[src/rtl/seq_detector_param.sv]
// Parametrised Moore serial pattern detector.
// Matches a PAT_W-bit pattern (MSB received first) against a qualified
// serial stream, with runtime pattern reload, overlapping or restarting
// detection, a one-cycle registered match pulse and a saturating match counter.
module seq_detector_param #(
    parameter int               PAT_W   = 4,
    parameter logic [PAT_W-1:0] PATTERN = 4'b1010,
    parameter bit               OVERLAP = 1'b1,
    parameter int               CNT_W   = 8
) (
    input  logic             clk,
    input  logic             rst,
    input  logic             in_valid,
    input  logic             digit,
    input  logic             pat_load,
    input  logic [PAT_W-1:0] pat_in,
    input  logic             cnt_clr,
    output logic             y,
    output logic [CNT_W-1:0] match_count,
    output logic             cnt_sat
);

    localparam int               FILL_W   = $clog2(PAT_W + 1);
    localparam logic [FILL_W-1:0] FILL_MAX = FILL_W'(PAT_W);
    localparam logic [FILL_W-1:0] FILL_HIT = FILL_W'(PAT_W - 1);
    localparam logic [CNT_W-1:0]  CNT_MAX  = {CNT_W{1'b1}};

    typedef enum logic [1:0] {
        ST_FILL,
        ST_HUNT,
        ST_MATCH
    } state_t;

    state_t           st;
    state_t           st_next;
    logic [PAT_W-1:0] hist;
    logic [PAT_W-1:0] hist_next;
    logic [FILL_W-1:0] fill;
    logic [FILL_W-1:0] fill_next;
    logic [FILL_W-1:0] fill_inc;
    logic [PAT_W-1:0] pat;
    logic [PAT_W-1:0] pat_next;
    logic [CNT_W-1:0] count;
    logic [CNT_W-1:0] count_next;
    logic [PAT_W-1:0] shifted;
    logic             accept;
    logic             hit;

    // A pattern load in the same cycle swallows the incoming bit.
    assign accept   = in_valid & ~pat_load;
    assign shifted  = {hist[PAT_W-2:0], digit};
    assign fill_inc = (fill == FILL_MAX) ? FILL_MAX : fill + FILL_W'(1);
    assign hit      = accept && (fill >= FILL_HIT) && (shifted == pat);

    // Next-state logic for the FSM, history window, fill level, pattern and counter.
    always_comb begin
        st_next    = st;
        hist_next  = hist;
        fill_next  = fill;
        pat_next   = pat;
        count_next = count;

        if (pat_load) begin
            pat_next  = pat_in;
            fill_next = '0;
            st_next   = ST_FILL;
        end else if (accept) begin
            hist_next = shifted;
            if (hit) begin
                st_next   = ST_MATCH;
                fill_next = OVERLAP ? fill_inc : '0;
            end else begin
                fill_next = fill_inc;
                st_next   = (fill_inc == FILL_MAX) ? ST_HUNT : ST_FILL;
            end
        end else if (st == ST_MATCH) begin
            st_next = OVERLAP ? ST_HUNT : ST_FILL;
        end

        if (cnt_clr) begin
            count_next = hit ? CNT_W'(1) : '0;
        end else if (hit && (count != CNT_MAX)) begin
            count_next = count + CNT_W'(1);
        end
    end

    // State register; synchronous reset overrides load, clear and data.
    always_ff @(posedge clk) begin
        if (rst) begin
            st    <= ST_FILL;
            hist  <= '0;
            fill  <= '0;
            pat   <= PATTERN;
            count <= '0;
        end else begin
            st    <= st_next;
            hist  <= hist_next;
            fill  <= fill_next;
            pat   <= pat_next;
            count <= count_next;
        end
    end

    assign y           = (st == ST_MATCH);
    assign match_count = count;
    assign cnt_sat     = (count == CNT_MAX);

endmodule
[config.mk]
export PLATFORM = ihp-sg13g2
export DESIGN_NAME = seq_detector_param
export DESIGN_NICKNAME = d
export VERILOG_FILES = /design/src/rtl/seq_detector_param.sv
export SDC_FILE = /design/constraint.sdc
export NUM_CORES = 1
export LEC_CHECK = 0
export ABC_CLOCK_PERIOD_IN_PS = 1200
export BUFFER_PORTS_ARGS = -buffer_cell sg13g2_buf_2
export CAP_MARGIN = 5
export CORE_MARGIN = 20
export CORE_UTILIZATION = 45
export CTS_CLUSTER_SIZE = 7
export DETAILED_ROUTE_END_ITERATION = 8
export HOLD_SLACK_MARGIN = 0.1
export PLACE_DENSITY = 0.65
export SYNTH_ARGS = -nofsm -noshare
export SYNTH_HDL_FRONTEND = slang
export SYNTH_SLANG_ARGS = --single-unit
[constraint.sdc]
create_clock -name clk -period 1.2 [get_ports clk]
set_clock_uncertainty 0.05 [all_clocks]
set_input_delay 0.06 -clock clk [delete_from_list [all_inputs] [get_ports clk]]
set_output_delay 0.06 -clock clk [all_outputs]
set_load 0.01 [all_outputs]
[ihp-sg13g2_excerpts/config.mk]
# Excerpt of ihp-sg13g2/config.mk
# The design's config.mk overrides what is set with ?=.
export DONT_USE_CELLS += \
sg13g2_lgcp_1 \
sg13g2_sighold \
sg13g2_slgcp_1 \
sg13g2_dfrbp_2
export CORE_MARGIN ?= 17.5
export PLACE_DENSITY ?= 0.65
export MIN_ROUTING_LAYER    ?= Metal2
export MAX_ROUTING_LAYER    ?= Metal5
[ihp-sg13g2_excerpts/tech.lef]
# Excerpt of ihp-sg13g2/lef/sg13g2_tech.lef
LAYER Metal2
  TYPE ROUTING ;
  DIRECTION VERTICAL ;
  PITCH 0.48 ;
  WIDTH 0.20 ;
END Metal2
LAYER Metal3
  TYPE ROUTING ;
  DIRECTION HORIZONTAL ;
  PITCH 0.42 ;
  WIDTH 0.20 ;
END Metal3
LAYER Metal4
  TYPE ROUTING ;
  DIRECTION VERTICAL ;
  PITCH 0.48 ;
  WIDTH 0.20 ;
END Metal4
LAYER Metal5
  TYPE ROUTING ;
  DIRECTION HORIZONTAL ;
  PITCH 0.42 ;
  WIDTH 0.20 ;
END Metal5
# Excerpt of ihp-sg13g2/lef/sg13g2_stdcell.lef
SITE CoreSite
  CLASS CORE ;
  SIZE 0.48 BY 3.78 ;
END CoreSite
[ihp-sg13g2_excerpts/setRC.tcl]
# Excerpt of ihp-sg13g2/setRC.tcl
# Resistance in kohm and capacitance in pF, per um of wire. Final timing uses extracted values instead.
set_layer_rc -layer Metal2 -resistance 2.53519E-03 -capacitance 1.69121E-04
set_layer_rc -layer Metal3 -resistance 1.54329E-03 -capacitance 1.82832E-04
set_layer_rc -layer Metal4 -resistance 6.31424E-04 -capacitance 1.66454E-04
set_layer_rc -layer Metal5 -resistance 6.84051E-04 -capacitance 8.57431E-05
set_wire_rc -signal -resistance 2.07259E-03 -capacitance 1.73072E-04
set_wire_rc -clock -resistance 2.48603E-03 -capacitance 1.44812E-04
[ihp-sg13g2_excerpts/cells.lib]
/* Parts of the Liberty data used for synthesis and timing (excerpt, values as in the source). It
   holds, for a selection of cell families, the type with the most instances after synthesis of the
   first run. It also covers part of the worst setup path after synthesis of the first run. Delay
   tables are given for some arcs of that path, cut to the rows and columns near its slews and
   loads. Of an arc's conditions, only those that set its delay on the path are kept. Further tables
   are examples, with their first few index points only. Other cells, attributes and tables are
   omitted. */
/* ihp-sg13g2/lib/sg13g2_stdcell_typ_1p20V_25C.lib */
library (sg13g2_stdcell_typ_1p20V_25C) {
  delay_model : table_lookup;
  capacitive_load_unit (1,pf);
  leakage_power_unit : "1pW";
  time_unit : "1ns";
  voltage_unit : "1V";
  nom_temperature : 25;
  nom_voltage : 1.2;
  operating_conditions (sg13g2_stdcell_typ_1p20V_25C) {
    process : 1;
    temperature : 25;
    voltage : 1.2;
  }
  lu_table_template (TIMING_DELAY_7x7ds1) {
    variable_1 : input_net_transition;
    variable_2 : total_output_net_capacitance;
  }
  power_lut_template (passive_POWER_7x1ds1) {
    variable_1 : input_transition_time;
  }
  cell (sg13g2_a221oi_1) {
    area : 14.5152;
    pin (Y) {
      direction : "output";
      function : "!((A1*A2)+(B1*B2)+C1)";
      max_capacitance : 0.3;
      timing () {
        related_pin : "A1";
        timing_sense : negative_unate;
        timing_type : combinational;
        when : "(A2 * B1 * !B2 * !C1)";
        cell_rise (TIMING_DELAY_7x7ds1) {
          index_1 ("0.0186, 0.0966");
          index_2 ("0.001, 0.0234");
          values ( \
            "0.10679, 0.30735", \
            "0.135137, 0.3378" \
          );
        }
      }
    }
    pin (A1) {
      direction : "input";
      capacitance : 0.00296655;
      rise_capacitance : 0.00294125;
      fall_capacitance : 0.00299185;
    }
    pin (A2) {
      direction : "input";
      capacitance : 0.00300247;
      rise_capacitance : 0.00305076;
      fall_capacitance : 0.00295419;
    }
    pin (B1) {
      direction : "input";
      capacitance : 0.00292453;
      rise_capacitance : 0.00291621;
      fall_capacitance : 0.00293285;
    }
    pin (B2) {
      direction : "input";
      capacitance : 0.00302059;
      rise_capacitance : 0.00308525;
      fall_capacitance : 0.00295594;
    }
    pin (C1) {
      direction : "input";
      capacitance : 0.0028559;
      rise_capacitance : 0.00293337;
      fall_capacitance : 0.00277843;
    }
  }
  cell (sg13g2_and4_1) {
    area : 14.5152;
    pin (X) {
      direction : "output";
      function : "(A*B*C*D)";
      max_capacitance : 0.3;
      timing () {
        related_pin : "C";
        timing_sense : positive_unate;
        timing_type : combinational;
        cell_fall (TIMING_DELAY_7x7ds1) {
          index_1 ("0.0186, 0.0966");
          index_2 ("0.001, 0.0234, 0.039");
          values ( \
            "0.072987, 0.131599, 0.166804", \
            "0.111721, 0.171103, 0.206437" \
          );
        }
      }
    }
    pin (A) {
      direction : "input";
      capacitance : 0.00236977;
      rise_capacitance : 0.0023564;
      fall_capacitance : 0.00238314;
    }
    pin (B) {
      direction : "input";
      capacitance : 0.00249579;
      rise_capacitance : 0.00253026;
      fall_capacitance : 0.00246131;
    }
    pin (C) {
      direction : "input";
      capacitance : 0.00249119;
      rise_capacitance : 0.00253497;
      fall_capacitance : 0.00244741;
    }
    pin (D) {
      direction : "input";
      capacitance : 0.00249915;
      rise_capacitance : 0.00255237;
      fall_capacitance : 0.00244592;
    }
  }
  cell (sg13g2_dfrbpq_1) {
    area : 48.9888;
    cell_leakage_power : 510.516;
    pin (Q) {
      direction : "output";
      function : "IQ";
      max_capacitance : 0.3;
      timing () {
        related_pin : "CLK";
        timing_sense : non_unate;
        timing_type : rising_edge;
        cell_fall (TIMING_DELAY_7x7ds1) {
          index_1 ("0.0186, 0.0966, 0.174");
          index_2 ("0.001, 0.0234, 0.039");
          values ( \
            "0.154285, 0.209118, 0.243731", \
            "0.191894, 0.246853, 0.281603", \
            "0.217177, 0.272107, 0.306819" \
          );
        }
      }
    }
    pin (CLK) {
      direction : "input";
      capacitance : 0.00276968;
      rise_capacitance : 0.00296935;
      fall_capacitance : 0.00253673;
      internal_power () {
        rise_power (passive_POWER_7x1ds1) {
          index_1 ("0.0186, 0.0966, 0.174");
          values ( \
            "0.0110468, 0.0106605, 0.0106869" \
          );
        }
      }
    }
    pin (D) {
      direction : "input";
      capacitance : 0.00141962;
      rise_capacitance : 0.00140953;
      fall_capacitance : 0.00142972;
    }
    pin (RESET_B) {
      direction : "input";
      capacitance : 0.00508666;
      rise_capacitance : 0.00509659;
      fall_capacitance : 0.00507838;
    }
    ff (IQ,IQN) {
      clear : "RESET_B'";
      clocked_on : "CLK";
      next_state : "D";
    }
  }
  cell (sg13g2_mux2_1) {
    area : 18.144;
    pin (X) {
      direction : "output";
      function : "(!S*A0)+(S*A1)";
      max_capacitance : 0.3;
      timing () {
        related_pin : "S";
        timing_sense : negative_unate;
        timing_type : combinational;
        when : "(A0 * !A1)";
        cell_rise (TIMING_DELAY_7x7ds1) {
          index_1 ("0.0966, 0.174");
          index_2 ("0.001, 0.0234");
          values ( \
            "0.148863, 0.218209", \
            "0.169573, 0.238893" \
          );
        }
      }
    }
    pin (A0) {
      direction : "input";
      capacitance : 0.00278055;
      rise_capacitance : 0.00282301;
      fall_capacitance : 0.00273808;
    }
    pin (A1) {
      direction : "input";
      capacitance : 0.00288461;
      rise_capacitance : 0.0029269;
      fall_capacitance : 0.00284232;
    }
    pin (S) {
      direction : "input";
      capacitance : 0.00505031;
      rise_capacitance : 0.00509659;
      fall_capacitance : 0.00500403;
    }
  }
  cell (sg13g2_nand2_1) {
    area : 7.2576;
    cell_leakage_power : 81.2456;
    pin (Y) {
      direction : "output";
      function : "!(A*B)";
      max_capacitance : 0.3;
    }
    pin (A) {
      direction : "input";
      capacitance : 0.00288593;
      rise_capacitance : 0.00292764;
      fall_capacitance : 0.00284422;
    }
    pin (B) {
      direction : "input";
      capacitance : 0.00297812;
      rise_capacitance : 0.00309603;
      fall_capacitance : 0.0028602;
    }
  }
  cell (sg13g2_nand4_1) {
    area : 10.8864;
    pin (Y) {
      direction : "output";
      function : "!(A*B*C*D)";
      max_capacitance : 0.3;
      timing () {
        related_pin : "D";
        timing_sense : negative_unate;
        timing_type : combinational;
        cell_fall (TIMING_DELAY_7x7ds1) {
          index_1 ("0.174, 0.3294");
          index_2 ("0.001, 0.0234");
          values ( \
            "0.1265, 0.313436", \
            "0.15249, 0.354015" \
          );
        }
      }
    }
    pin (A) {
      direction : "input";
      capacitance : 0.00287103;
      rise_capacitance : 0.00290247;
      fall_capacitance : 0.00283958;
    }
    pin (B) {
      direction : "input";
      capacitance : 0.00301034;
      rise_capacitance : 0.00310698;
      fall_capacitance : 0.00291369;
    }
    pin (C) {
      direction : "input";
      capacitance : 0.00302907;
      rise_capacitance : 0.00313842;
      fall_capacitance : 0.00291972;
    }
    pin (D) {
      direction : "input";
      capacitance : 0.00299934;
      rise_capacitance : 0.00312127;
      fall_capacitance : 0.00287742;
    }
  }
  cell (sg13g2_nor2_1) {
    area : 7.2576;
    cell_leakage_power : 82.9235;
    pin (Y) {
      direction : "output";
      function : "!(A+B)";
      max_capacitance : 0.3;
    }
    pin (A) {
      direction : "input";
      capacitance : 0.00304068;
      rise_capacitance : 0.00301218;
      fall_capacitance : 0.00306918;
    }
    pin (B) {
      direction : "input";
      capacitance : 0.00291906;
      rise_capacitance : 0.00299277;
      fall_capacitance : 0.00284534;
    }
  }
}
# The excerpt's cells in the synthesized netlist of the first run
# synth_cells_by_type
lib_cell,count,area_um2
dfrbpq_1,20,979.8
nand2_1,13,94.3
nor2_1,10,72.6
mux2_1,6,108.9
a221oi_1,3,43.5
nand4_1,2,21.8
and4_1,1,14.5
other types (23),61,651.3
total,116,1986.7

# Cell delays on the worst setup path before layout of the first run
# No wires, ideal clock.
# synth_launch
kind,flip-flop to flip-flop
launch_clk_at_ns,0.0000
# synth_path_arcs
lib_cell,arc,edges,input_transition_ns,fanout,load_cap_pF,cell_delay_ns,t_out_ns
dfrbpq_1,CLK->Q,rise->fall,0.0000,5,0.0209,0.1940,0.1940
and4_1,C->X,fall->fall,0.0715,5,0.0142,0.1340,0.3280
a221oi_1,A1->Y,fall->rise,0.0568,6,0.0184,0.2772,0.6052
nand4_1,D->Y,rise->fall,0.2953,1,0.0050,0.1822,0.7874
mux2_1,S->X,fall->rise,0.1099,1,0.0014,0.1537,0.9411
# synth_capture
arrival_time_ns,0.9411
required_ns,1.0323
path_slack_ns,0.0912

==> run_summary.xml, run 1 <==
<?xml version="1.0" encoding="UTF-8"?>
<metrics>
  <group name="status">
    <metric name="outcome" unit="">complete, no violations</metric>
  </group>
  <group name="sta">
    <metric name="unrepaired_setup_endpoints_after_global_routing" unit="">false</metric>
    <metric name="totalNegativeSetupSlack" unit="ps">0</metric>
    <metric name="max_fanout_violation_count" unit="">0</metric>
    <metric name="timing.final.crit_period" unit="ps">1140</metric>
    <metric name="max-slew-margin-rel" unit="%">89.1</metric>
    <metric name="hold_violations" unit="">0</metric>
    <metric name="final-max-slew-violation-count" unit="">0</metric>
    <metric name="fmax" unit="GHz">0.874</metric>
    <metric name="setup_viol" unit="">0</metric>
    <metric name="setup_slack" unit="ps">55.4</metric>
    <metric name="tightestPinTransition" unit="ps">274</metric>
    <metric name="finalHoldWorstSlack" unit="ps">161</metric>
    <metric name="final.period_utilization" unit="%">95.4</metric>
  </group>
  <group name="final_layout">
    <metric name="area.growth.synth_to_final" unit="%">26.0</metric>
    <metric name="finalCoreUtilization" unit="%">62.5</metric>
    <metric name="insertedDiodeCount" unit="">0</metric>
    <metric name="final_layout_size_suffix_gt1_share" unit="%">17.7</metric>
    <metric name="nNetsFinal" unit="">187</metric>
    <metric name="final_instance_area" unit="µm²">2500</metric>
  </group>
  <group name="critical_path">
    <metric name="worstRegToRegCells" unit="">5</metric>
    <metric name="critical_path_endpoint_category" unit="">flip-flop</metric>
    <metric name="critPathKind" unit="">input port to flip-flop</metric>
    <metric name="r2r_slack" unit="ps">90</metric>
    <metric name="crit_path_cell_trace" unit="">dlygate4sd3_1 -&gt; buf_2 -&gt; nand2b_2 -&gt; a221oi_1 -&gt; buf_1 -&gt; nand4_1 -&gt; mux2_1</metric>
    <metric name="slowest_stage" unit="">sg13g2_dlygate4sd3_1</metric>
    <metric name="critical_path.startpoint_type" unit="">input port</metric>
    <metric name="path_max_fanout" unit="">6</metric>
    <metric name="slowest_delay" unit="ps">340</metric>
    <metric name="critical_path.reg2reg.startpoint" unit="">match_count[5]$_SDFFE_PP0P_</metric>
    <metric name="arrival" unit="ps">1170</metric>
    <metric name="crit_start" unit="">in_valid</metric>
    <metric name="worstReg2RegEnd" unit="">match_count[3]$_SDFFE_PP0P_</metric>
    <metric name="cp.required" unit="ps">1220</metric>
  </group>
  <group name="power_and_ir_drop">
    <metric name="power.static_leakage" unit="nW">104</metric>
    <metric name="share_seq_of_total_power" unit="%">74.5</metric>
    <metric name="power-per-cell-area" unit="nW/µm²">487</metric>
    <metric name="power.clock.fraction" unit="%">18.4</metric>
    <metric name="irDropWorstVdd" unit="mV">4.38</metric>
    <metric name="switching_power" unit="µW">188</metric>
    <metric name="internal-power" unit="mW">1.03</metric>
    <metric name="sw_frac_of_total" unit="%">15.4</metric>
    <metric name="power_frac_comb" unit="%">7.1</metric>
  </group>
  <group name="floorplan">
    <metric name="row_count" unit="">16</metric>
    <metric name="fp.coreArea" unit="µm²">4010</metric>
    <metric name="die_h" unit="µm">106</metric>
    <metric name="die_w" unit="µm">106</metric>
    <metric name="effective_utilization_at_floorplan" unit="%">49.6</metric>
    <metric name="nWellTaps" unit="">0</metric>
    <metric name="io_pins" unit="">20</metric>
    <metric name="dieArea" unit="µm²">11300</metric>
  </group>
  <group name="worst_hold_path">
    <metric name="origin_of_the_worst_min_delay_path" unit="">pat_load</metric>
    <metric name="worstHoldPathType" unit="">input port to flip-flop</metric>
    <metric name="hold-path-endpoint" unit="">hist[1]$_SDFFE_PP0P_</metric>
    <metric name="whs_path_depth" unit="">4</metric>
  </group>
  <group name="yosys">
    <metric name="synth.lib_cells_used.distinct" unit="">30</metric>
    <metric name="synth_most_common_cell" unit="">sg13g2_dfrbpq_1</metric>
    <metric name="synth.yosys.warnings" unit="">1</metric>
    <metric name="mappedNetlistArea" unit="µm²">1990</metric>
    <metric name="synth_cells" unit="">116</metric>
    <metric name="synth_seq_area_share" unit="%">49.3</metric>
    <metric name="syn_area_cell" unit="µm²">17.1</metric>
    <metric name="commonest_cells_in_the_synthesized_netlist" unit="">sg13g2_dfrbpq_1 (20), sg13g2_nand2_1 (13), sg13g2_nor2_1 (10), sg13g2_a21oi_1 (9), sg13g2_and2_1 (8)</metric>
    <metric name="synth_area_leaders" unit="">sg13g2_dfrbpq_1 (49%), sg13g2_mux2_1 (5.5%), sg13g2_nand2_1 (4.7%)</metric>
    <metric name="synth-seq-cells" unit="">20</metric>
    <metric name="area_share_of_the_leading_cell_type_in_the_synthesized_netlist" unit="%">49.3</metric>
    <metric name="yosys.area.top_type" unit="">sg13g2_dfrbpq_1</metric>
    <metric name="ys_dominant_reg_cell" unit="">sg13g2_dfrbpq_1</metric>
  </group>
  <group name="drt">
    <metric name="route.detailed.vias_per_inst" unit="">5.17</metric>
    <metric name="wire_per_inst" unit="µm">19.5</metric>
    <metric name="detail-route-antenna-nets" unit="">0</metric>
    <metric name="drt_first_pass_iters" unit="">4</metric>
    <metric name="route.detailed.drc" unit="">0</metric>
    <metric name="num_vias" unit="">905</metric>
    <metric name="detail_route.wirelength" unit="µm">3420</metric>
    <metric name="initialDrtViolationCount" unit="">44</metric>
  </group>
  <group name="clocking">
    <metric name="clock-root-buffer" unit="">sg13g2_buf_2</metric>
    <metric name="number_of_buffers_added_by_the_clock_tree_synthesis_step" unit="">5</metric>
    <metric name="max-clock-path-buffers" unit="">2</metric>
    <metric name="numClockSinks" unit="">20</metric>
    <metric name="insertion_delay" unit="ps">190</metric>
    <metric name="clkSlewWorstSetupHoldPaths" unit="ps">60</metric>
    <metric name="cts.repair_timing.setup_buffer_count" unit="">0</metric>
    <metric name="cts.htree.levels" unit="">2</metric>
    <metric name="cts_tree" unit="">built</metric>
  </group>
  <group name="global_routing">
    <metric name="grt_pass1_vias" unit="">935</metric>
    <metric name="grt_first_pass_wirelength" unit="µm">5640</metric>
    <metric name="grt_start_max_net_pins" unit="">9</metric>
    <metric name="all_layer_global_routing_usage" unit="%">4.60</metric>
    <metric name="globalRoute.totalOverflow" unit="">0</metric>
    <metric name="initial_antenna_violation_count" unit="">0</metric>
  </group>
  <group name="place">
    <metric name="detail_placement_hpwl" unit="µm">2640</metric>
    <metric name="io_buffer_count" unit="">19</metric>
    <metric name="routabilityCongestion" unit="">0.488</metric>
    <metric name="place_worst_setup_slack" unit="ps">73.2</metric>
    <metric name="placed_cell_area" unit="µm²">2320</metric>
  </group>
  <group name="job">
    <metric name="drv_cap" unit="">0</metric>
  </group>
</metrics>
power by group through the flow:
stage | Clock, mW | Sequential, mW | Combinational, mW
after global routing | 0.259 | 0.906 | 0.0963
final | 0.224 | 0.908 | 0.0867
after global placement | 0 | 0.924 | 0.0680
after detailed placement | 0 | 0.924 | 0.0688
after floorplan | 0 | 0.923 | 0.0507
after CTS | 0.232 | 0.907 | 0.0845
worst max-delay path: cells and delay by family:
family	cells	cell delay, ps
AND/OR/NAND/NOR	2	250
buffers and inverters	3	600
multiplexers	1	160
AO/OA/AOI/OAI	1	100
cell families (layout without fill, tap and decap cells):
logic type | count (synthesis) | in the layout | share of synthesized area, %
compound gates | 16 | 16 | 8.58
xor+xnor | 5 | 5 | 3.65
buf+inv | 7 | 47 | 4.29
flops | 20 | 20 | 49.3
mux | 8 | 8 | 7.49
other cells | 1 | 20 | 0.365
simple gates | 59 | 59 | 26.3
what timing repair did:
action | CTS | global route
hold endpoints to repair | 11 | 0
resized for setup | 0 | 2
hold buffers | 8 | 0
setup endpoints to repair | 0 | 5
worst max path at each step:
stage / end / slack, ps / cells past startpoint
final: match_count[3]$_SDFFE_PP0P_ / 60 / 7
after global routing: match_count[3]$_SDFFE_PP0P_ / 10 / 7
after CTS: match_count[6]$_SDFFE_PP0P_ / 50 / 5
after detailed placement: match_count[6]$_SDFFE_PP0P_ / 70 / 5
after global placement: st[0]$_SDFFE_PP0P_ / 90 / 6
after floorplan: match_count[3]$_SDFFE_PP0P_ / 90 / 4
flip-flops by register name, indices dropped and copies added, names as in the netlist:
| name | count |
|---|---|
| hist | 3 |
| st | 2 |
| fill | 3 |
| match_count | 8 |
| pat | 4 |
metrics by stage:
| step | instances | total power [mW] |
|---|---|---|
| 6_report | 175 | 1.22 |
| 5_1_grt | 175 | 1.26 |
| 4_1_cts | 175 | 1.22 |
| 3_5_place_dp | 162 | 0.992 |
| 3_3_place_gp | 162 | 0.992 |
| 2_1_floorplan | 135 | 0.974 |
placed cells by master, fill, tap and decap left out, types with 3 or more instances in the layout:
cell	Yosys	final
sg13g2_buf_2	1	25
sg13g2_dfrbpq_1	20	20
sg13g2_tiehi	1	20
sg13g2_nand2_1	13	13
sg13g2_buf_1	2	11
sg13g2_nor2_1	10	10
sg13g2_a21oi_1	9	9
sg13g2_and2_1	8	8
sg13g2_dlygate4sd3_1	0	8
sg13g2_nand3_1	6	6
sg13g2_mux2_1	6	6
sg13g2_or2_1	5	5
sg13g2_xor2_1	4	4
sg13g2_nor2b_1	3	3
sg13g2_inv_1	3	3
sg13g2_nor3_1	3	3
sg13g2_nand2b_1	3	3
sg13g2_a221oi_1	3	3
layout make-up:
| type | instances | area [µm²] |
|---|---|---|
| tie | 20 | 145 |
| inverter | 3 | 16.3 |
| clock buffer | 5 | 45.4 |
| multi-input combinational | 88 | 925 |
| timing repair buffer | 39 | 392 |
| sequential | 20 | 980 |
| fill | 219 | 1500 |
metal layers:
metal	track usage [%]	wire length (µm)
Metal5	0	0
Metal4	0	40
Metal2	12.7	2010
Metal3	6.49	1360
(Power assumes the default switching activity.)
==> run 2, diff against run 1 <==
==> constraint.sdc (replaced) <==
create_clock -name clk -period 1.2 [get_ports clk]
set_clock_uncertainty 0.05 [all_clocks]
set_input_delay 0.36 -clock clk [delete_from_list [all_inputs] [get_ports clk]]
set_output_delay 0.36 -clock clk [all_outputs]
set_load 0.01 [all_outputs]
==> run_summary.xml, run 2 (synthesized netlist as in run 1, its figures left out) <==
<?xml version="1.0" encoding="UTF-8"?>
<metrics>
  <group name="worst_hold_path">
    <metric name="origin_of_the_worst_min_delay_path" unit="">hist[2]$_SDFFE_PP0P_</metric>
    <metric name="hold-path-endpoint" unit="">hist[2]$_SDFFE_PP0P_</metric>
    <metric name="whs_path_depth" unit="">2</metric>
    <metric name="worstHoldPathType" unit="">flip-flop to flip-flop</metric>
  </group>
  <group name="final_layout">
    <metric name="largest_reg_flops" unit="">8</metric>
    <metric name="final_cells" unit="">179</metric>
    <metric name="final.fill_count" unit="">239</metric>
    <metric name="most-common-layout-cells" unit="">sg13g2_buf_2 (27), sg13g2_buf_1 (21), sg13g2_tiehi (20)</metric>
    <metric name="insertedDiodeCount" unit="">0</metric>
    <metric name="final_layout_size_suffix_gt1_share" unit="%">23.5</metric>
    <metric name="area.growth.synth_to_final" unit="%">24.8</metric>
    <metric name="most_common_library_cell_in_the_layout_ignoring_fill_and_taps" unit="">sg13g2_buf_2</metric>
    <metric name="nNetsFinal" unit="">191</metric>
    <metric name="final_instance_area" unit="µm²">2480</metric>
  </group>
  <group name="sta">
    <metric name="max_fanout_violation_count" unit="">0</metric>
    <metric name="final.period_utilization" unit="%">97.4</metric>
    <metric name="final-max-slew-violation-count" unit="">0</metric>
    <metric name="finalHoldWorstSlack" unit="ps">273</metric>
    <metric name="unrepaired_setup_endpoints_after_global_routing" unit="">true</metric>
    <metric name="tightestPinTransition" unit="ps">261</metric>
    <metric name="setup_slack" unit="ps">30.8</metric>
    <metric name="timing.final.crit_period" unit="ps">1170</metric>
    <metric name="hold_violations" unit="">0</metric>
    <metric name="totalNegativeSetupSlack" unit="ps">0</metric>
    <metric name="fmax" unit="GHz">0.855</metric>
    <metric name="max-slew-margin-rel" unit="%">89.6</metric>
    <metric name="setup_viol" unit="">0</metric>
  </group>
  <group name="clocking">
    <metric name="numClockSinks" unit="">20</metric>
    <metric name="cts_tree" unit="">built</metric>
    <metric name="max-clock-path-buffers" unit="">2</metric>
    <metric name="number_of_buffers_added_by_the_clock_tree_synthesis_step" unit="">5</metric>
    <metric name="clock-root-buffer" unit="">sg13g2_buf_2</metric>
    <metric name="clkSlewWorstSetupHoldPaths" unit="ps">60</metric>
    <metric name="holdBufCountCts" unit="">0</metric>
    <metric name="insertion_delay" unit="ps">190</metric>
    <metric name="cts.htree.levels" unit="">2</metric>
  </group>
  <group name="place">
    <metric name="io_buffer_count" unit="">19</metric>
    <metric name="dp_cells" unit="">162</metric>
    <metric name="place_worst_setup_slack" unit="ps">-82.4</metric>
    <metric name="detail_placement_hpwl" unit="µm">2510</metric>
    <metric name="placed_cell_area" unit="µm²">2330</metric>
    <metric name="routabilityCongestion" unit="">0.494</metric>
  </group>
  <group name="critical_path">
    <metric name="critical_path.reg2reg.startpoint" unit="">match_count[0]$_SDFFE_PP0P_</metric>
    <metric name="critical_path_endpoint_category" unit="">output port</metric>
    <metric name="r2r_slack" unit="ps">40</metric>
    <metric name="critPathKind" unit="">flip-flop to output port</metric>
    <metric name="cp.required" unit="ps">790</metric>
    <metric name="path_max_fanout" unit="">3</metric>
    <metric name="critical_path.startpoint_type" unit="">flip-flop</metric>
    <metric name="worstReg2RegEnd" unit="">match_count[3]$_SDFFE_PP0P_</metric>
    <metric name="arrival" unit="ps">760</metric>
    <metric name="worstRegToRegCells" unit="">6</metric>
  </group>
  <group name="global_routing">
    <metric name="initial_antenna_violation_count" unit="">0</metric>
    <metric name="globalRoute.totalOverflow" unit="">0</metric>
    <metric name="all_layer_global_routing_usage" unit="%">4.26</metric>
    <metric name="grt_pass1_vias" unit="">911</metric>
    <metric name="grt_first_pass_wirelength" unit="µm">5220</metric>
    <metric name="grt_start_max_net_pins" unit="">9</metric>
  </group>
  <group name="floorplan">
    <metric name="row_count" unit="">16</metric>
    <metric name="effective_utilization_at_floorplan" unit="%">49.6</metric>
    <metric name="die_w" unit="µm">106</metric>
    <metric name="nWellTaps" unit="">0</metric>
    <metric name="fp.coreArea" unit="µm²">4010</metric>
    <metric name="io_pins" unit="">20</metric>
    <metric name="dieArea" unit="µm²">11300</metric>
    <metric name="die_h" unit="µm">106</metric>
  </group>
  <group name="drt">
    <metric name="drt_first_pass_iters" unit="">4</metric>
    <metric name="route.detailed.drc" unit="">0</metric>
    <metric name="num_vias" unit="">914</metric>
    <metric name="route.detailed.vias_per_inst" unit="">5.11</metric>
    <metric name="wire_per_inst" unit="µm">18.3</metric>
    <metric name="detail-route-antenna-nets" unit="">0</metric>
    <metric name="detail_route.wirelength" unit="µm">3280</metric>
    <metric name="initialDrtViolationCount" unit="">75</metric>
  </group>
  <group name="power_and_ir_drop">
    <metric name="power-per-cell-area" unit="nW/µm²">483</metric>
    <metric name="power.static_leakage" unit="nW">101</metric>
    <metric name="irDropWorstVdd" unit="mV">5.23</metric>
  </group>
  <group name="status">
    <metric name="outcome" unit="">complete, no violations</metric>
  </group>
  <group name="job">
    <metric name="drv_cap" unit="">0</metric>
  </group>
</metrics>
==> run 2: power breakdown <==
part,total [mW],switching (mW),internal [mW]
registers,0.910,0.00517,0.905
clock network,0.216,0.133,0.0828
logic,0.0721,0.0394,0.0327
==> run 2: area by class of cell <==
cell class	count	area, µm²	share of cell area [%]
Clock buffer	5	45.4	1.83
Tie cell	20	145	5.85
Sequential cell	20	994	40.1
Multi-Input combinational cell	88	927	37.4
Timing Repair Buffer	43	352	14.2
Inverter	3	16.3	0.658
==> run 2: worst max path at each step <==
| stage | start | endpoint | slack, ps | cells past startpoint |
|---|---|---|---|---|
| finish | match_count[4]$_SDFFE_PP0P_ | cnt_sat | 30 | 3 |
| global route | match_count[4]$_SDFFE_PP0P_ | cnt_sat | -50 | 3 |
| floorplan | pat_load | match_count[3]$_SDFFE_PP0P_ | -40 | 5 |
| global placement | digit | match_count[6]$_SDFFE_PP0P_ | -70 | 6 |
| detailed placement | digit | match_count[6]$_SDFFE_PP0P_ | -80 | 6 |
| CTS | match_count[7]$_SDFFE_PP0P_ | cnt_sat | 0.6 | 3 |
==> run 2: per-stage QoR <==
step	util, %	power, mW
3_5_place_dp	58.2	0.994
5_1_grt	61.9	1.24
2_1_floorplan	-	0.975
4_1_cts	59.9	1.20
6_report	61.9	1.20
3_3_place_gp	58.2	0.993
==> run 2: routing by layer <==
| metal | GRT usage [%] | up-vias | part of all wire [%] | wire (µm) |
|---|---|---|---|---|
| Metal2 | 11.0 | 382 | 56 | 1850 |
| Metal3 | 6.62 | 13 | 42 | 1380 |
| Metal1 | - | 519 | - | - |
| Metal4 | 0 | 0 | 1.8 | 58 |
| Metal5 | 0 | - | 0 | 0 |
==> run 2: timing repair <==
item                                    CTS  global route
gates resized for setup                   8             1
gates cloned                              0             0
setup buffers                             1            11
endpoints found under the setup margin    1             6
pin swaps                                 1             5
endpoints found under the hold margin     0             0
==> run 2: worst max-delay path, stage by stage, from the launching register on <==
cell	delay, ps
sg13g2_dfrbpq_2	200
sg13g2_and4_2	200
sg13g2_and2_1	90
sg13g2_buf_2	80
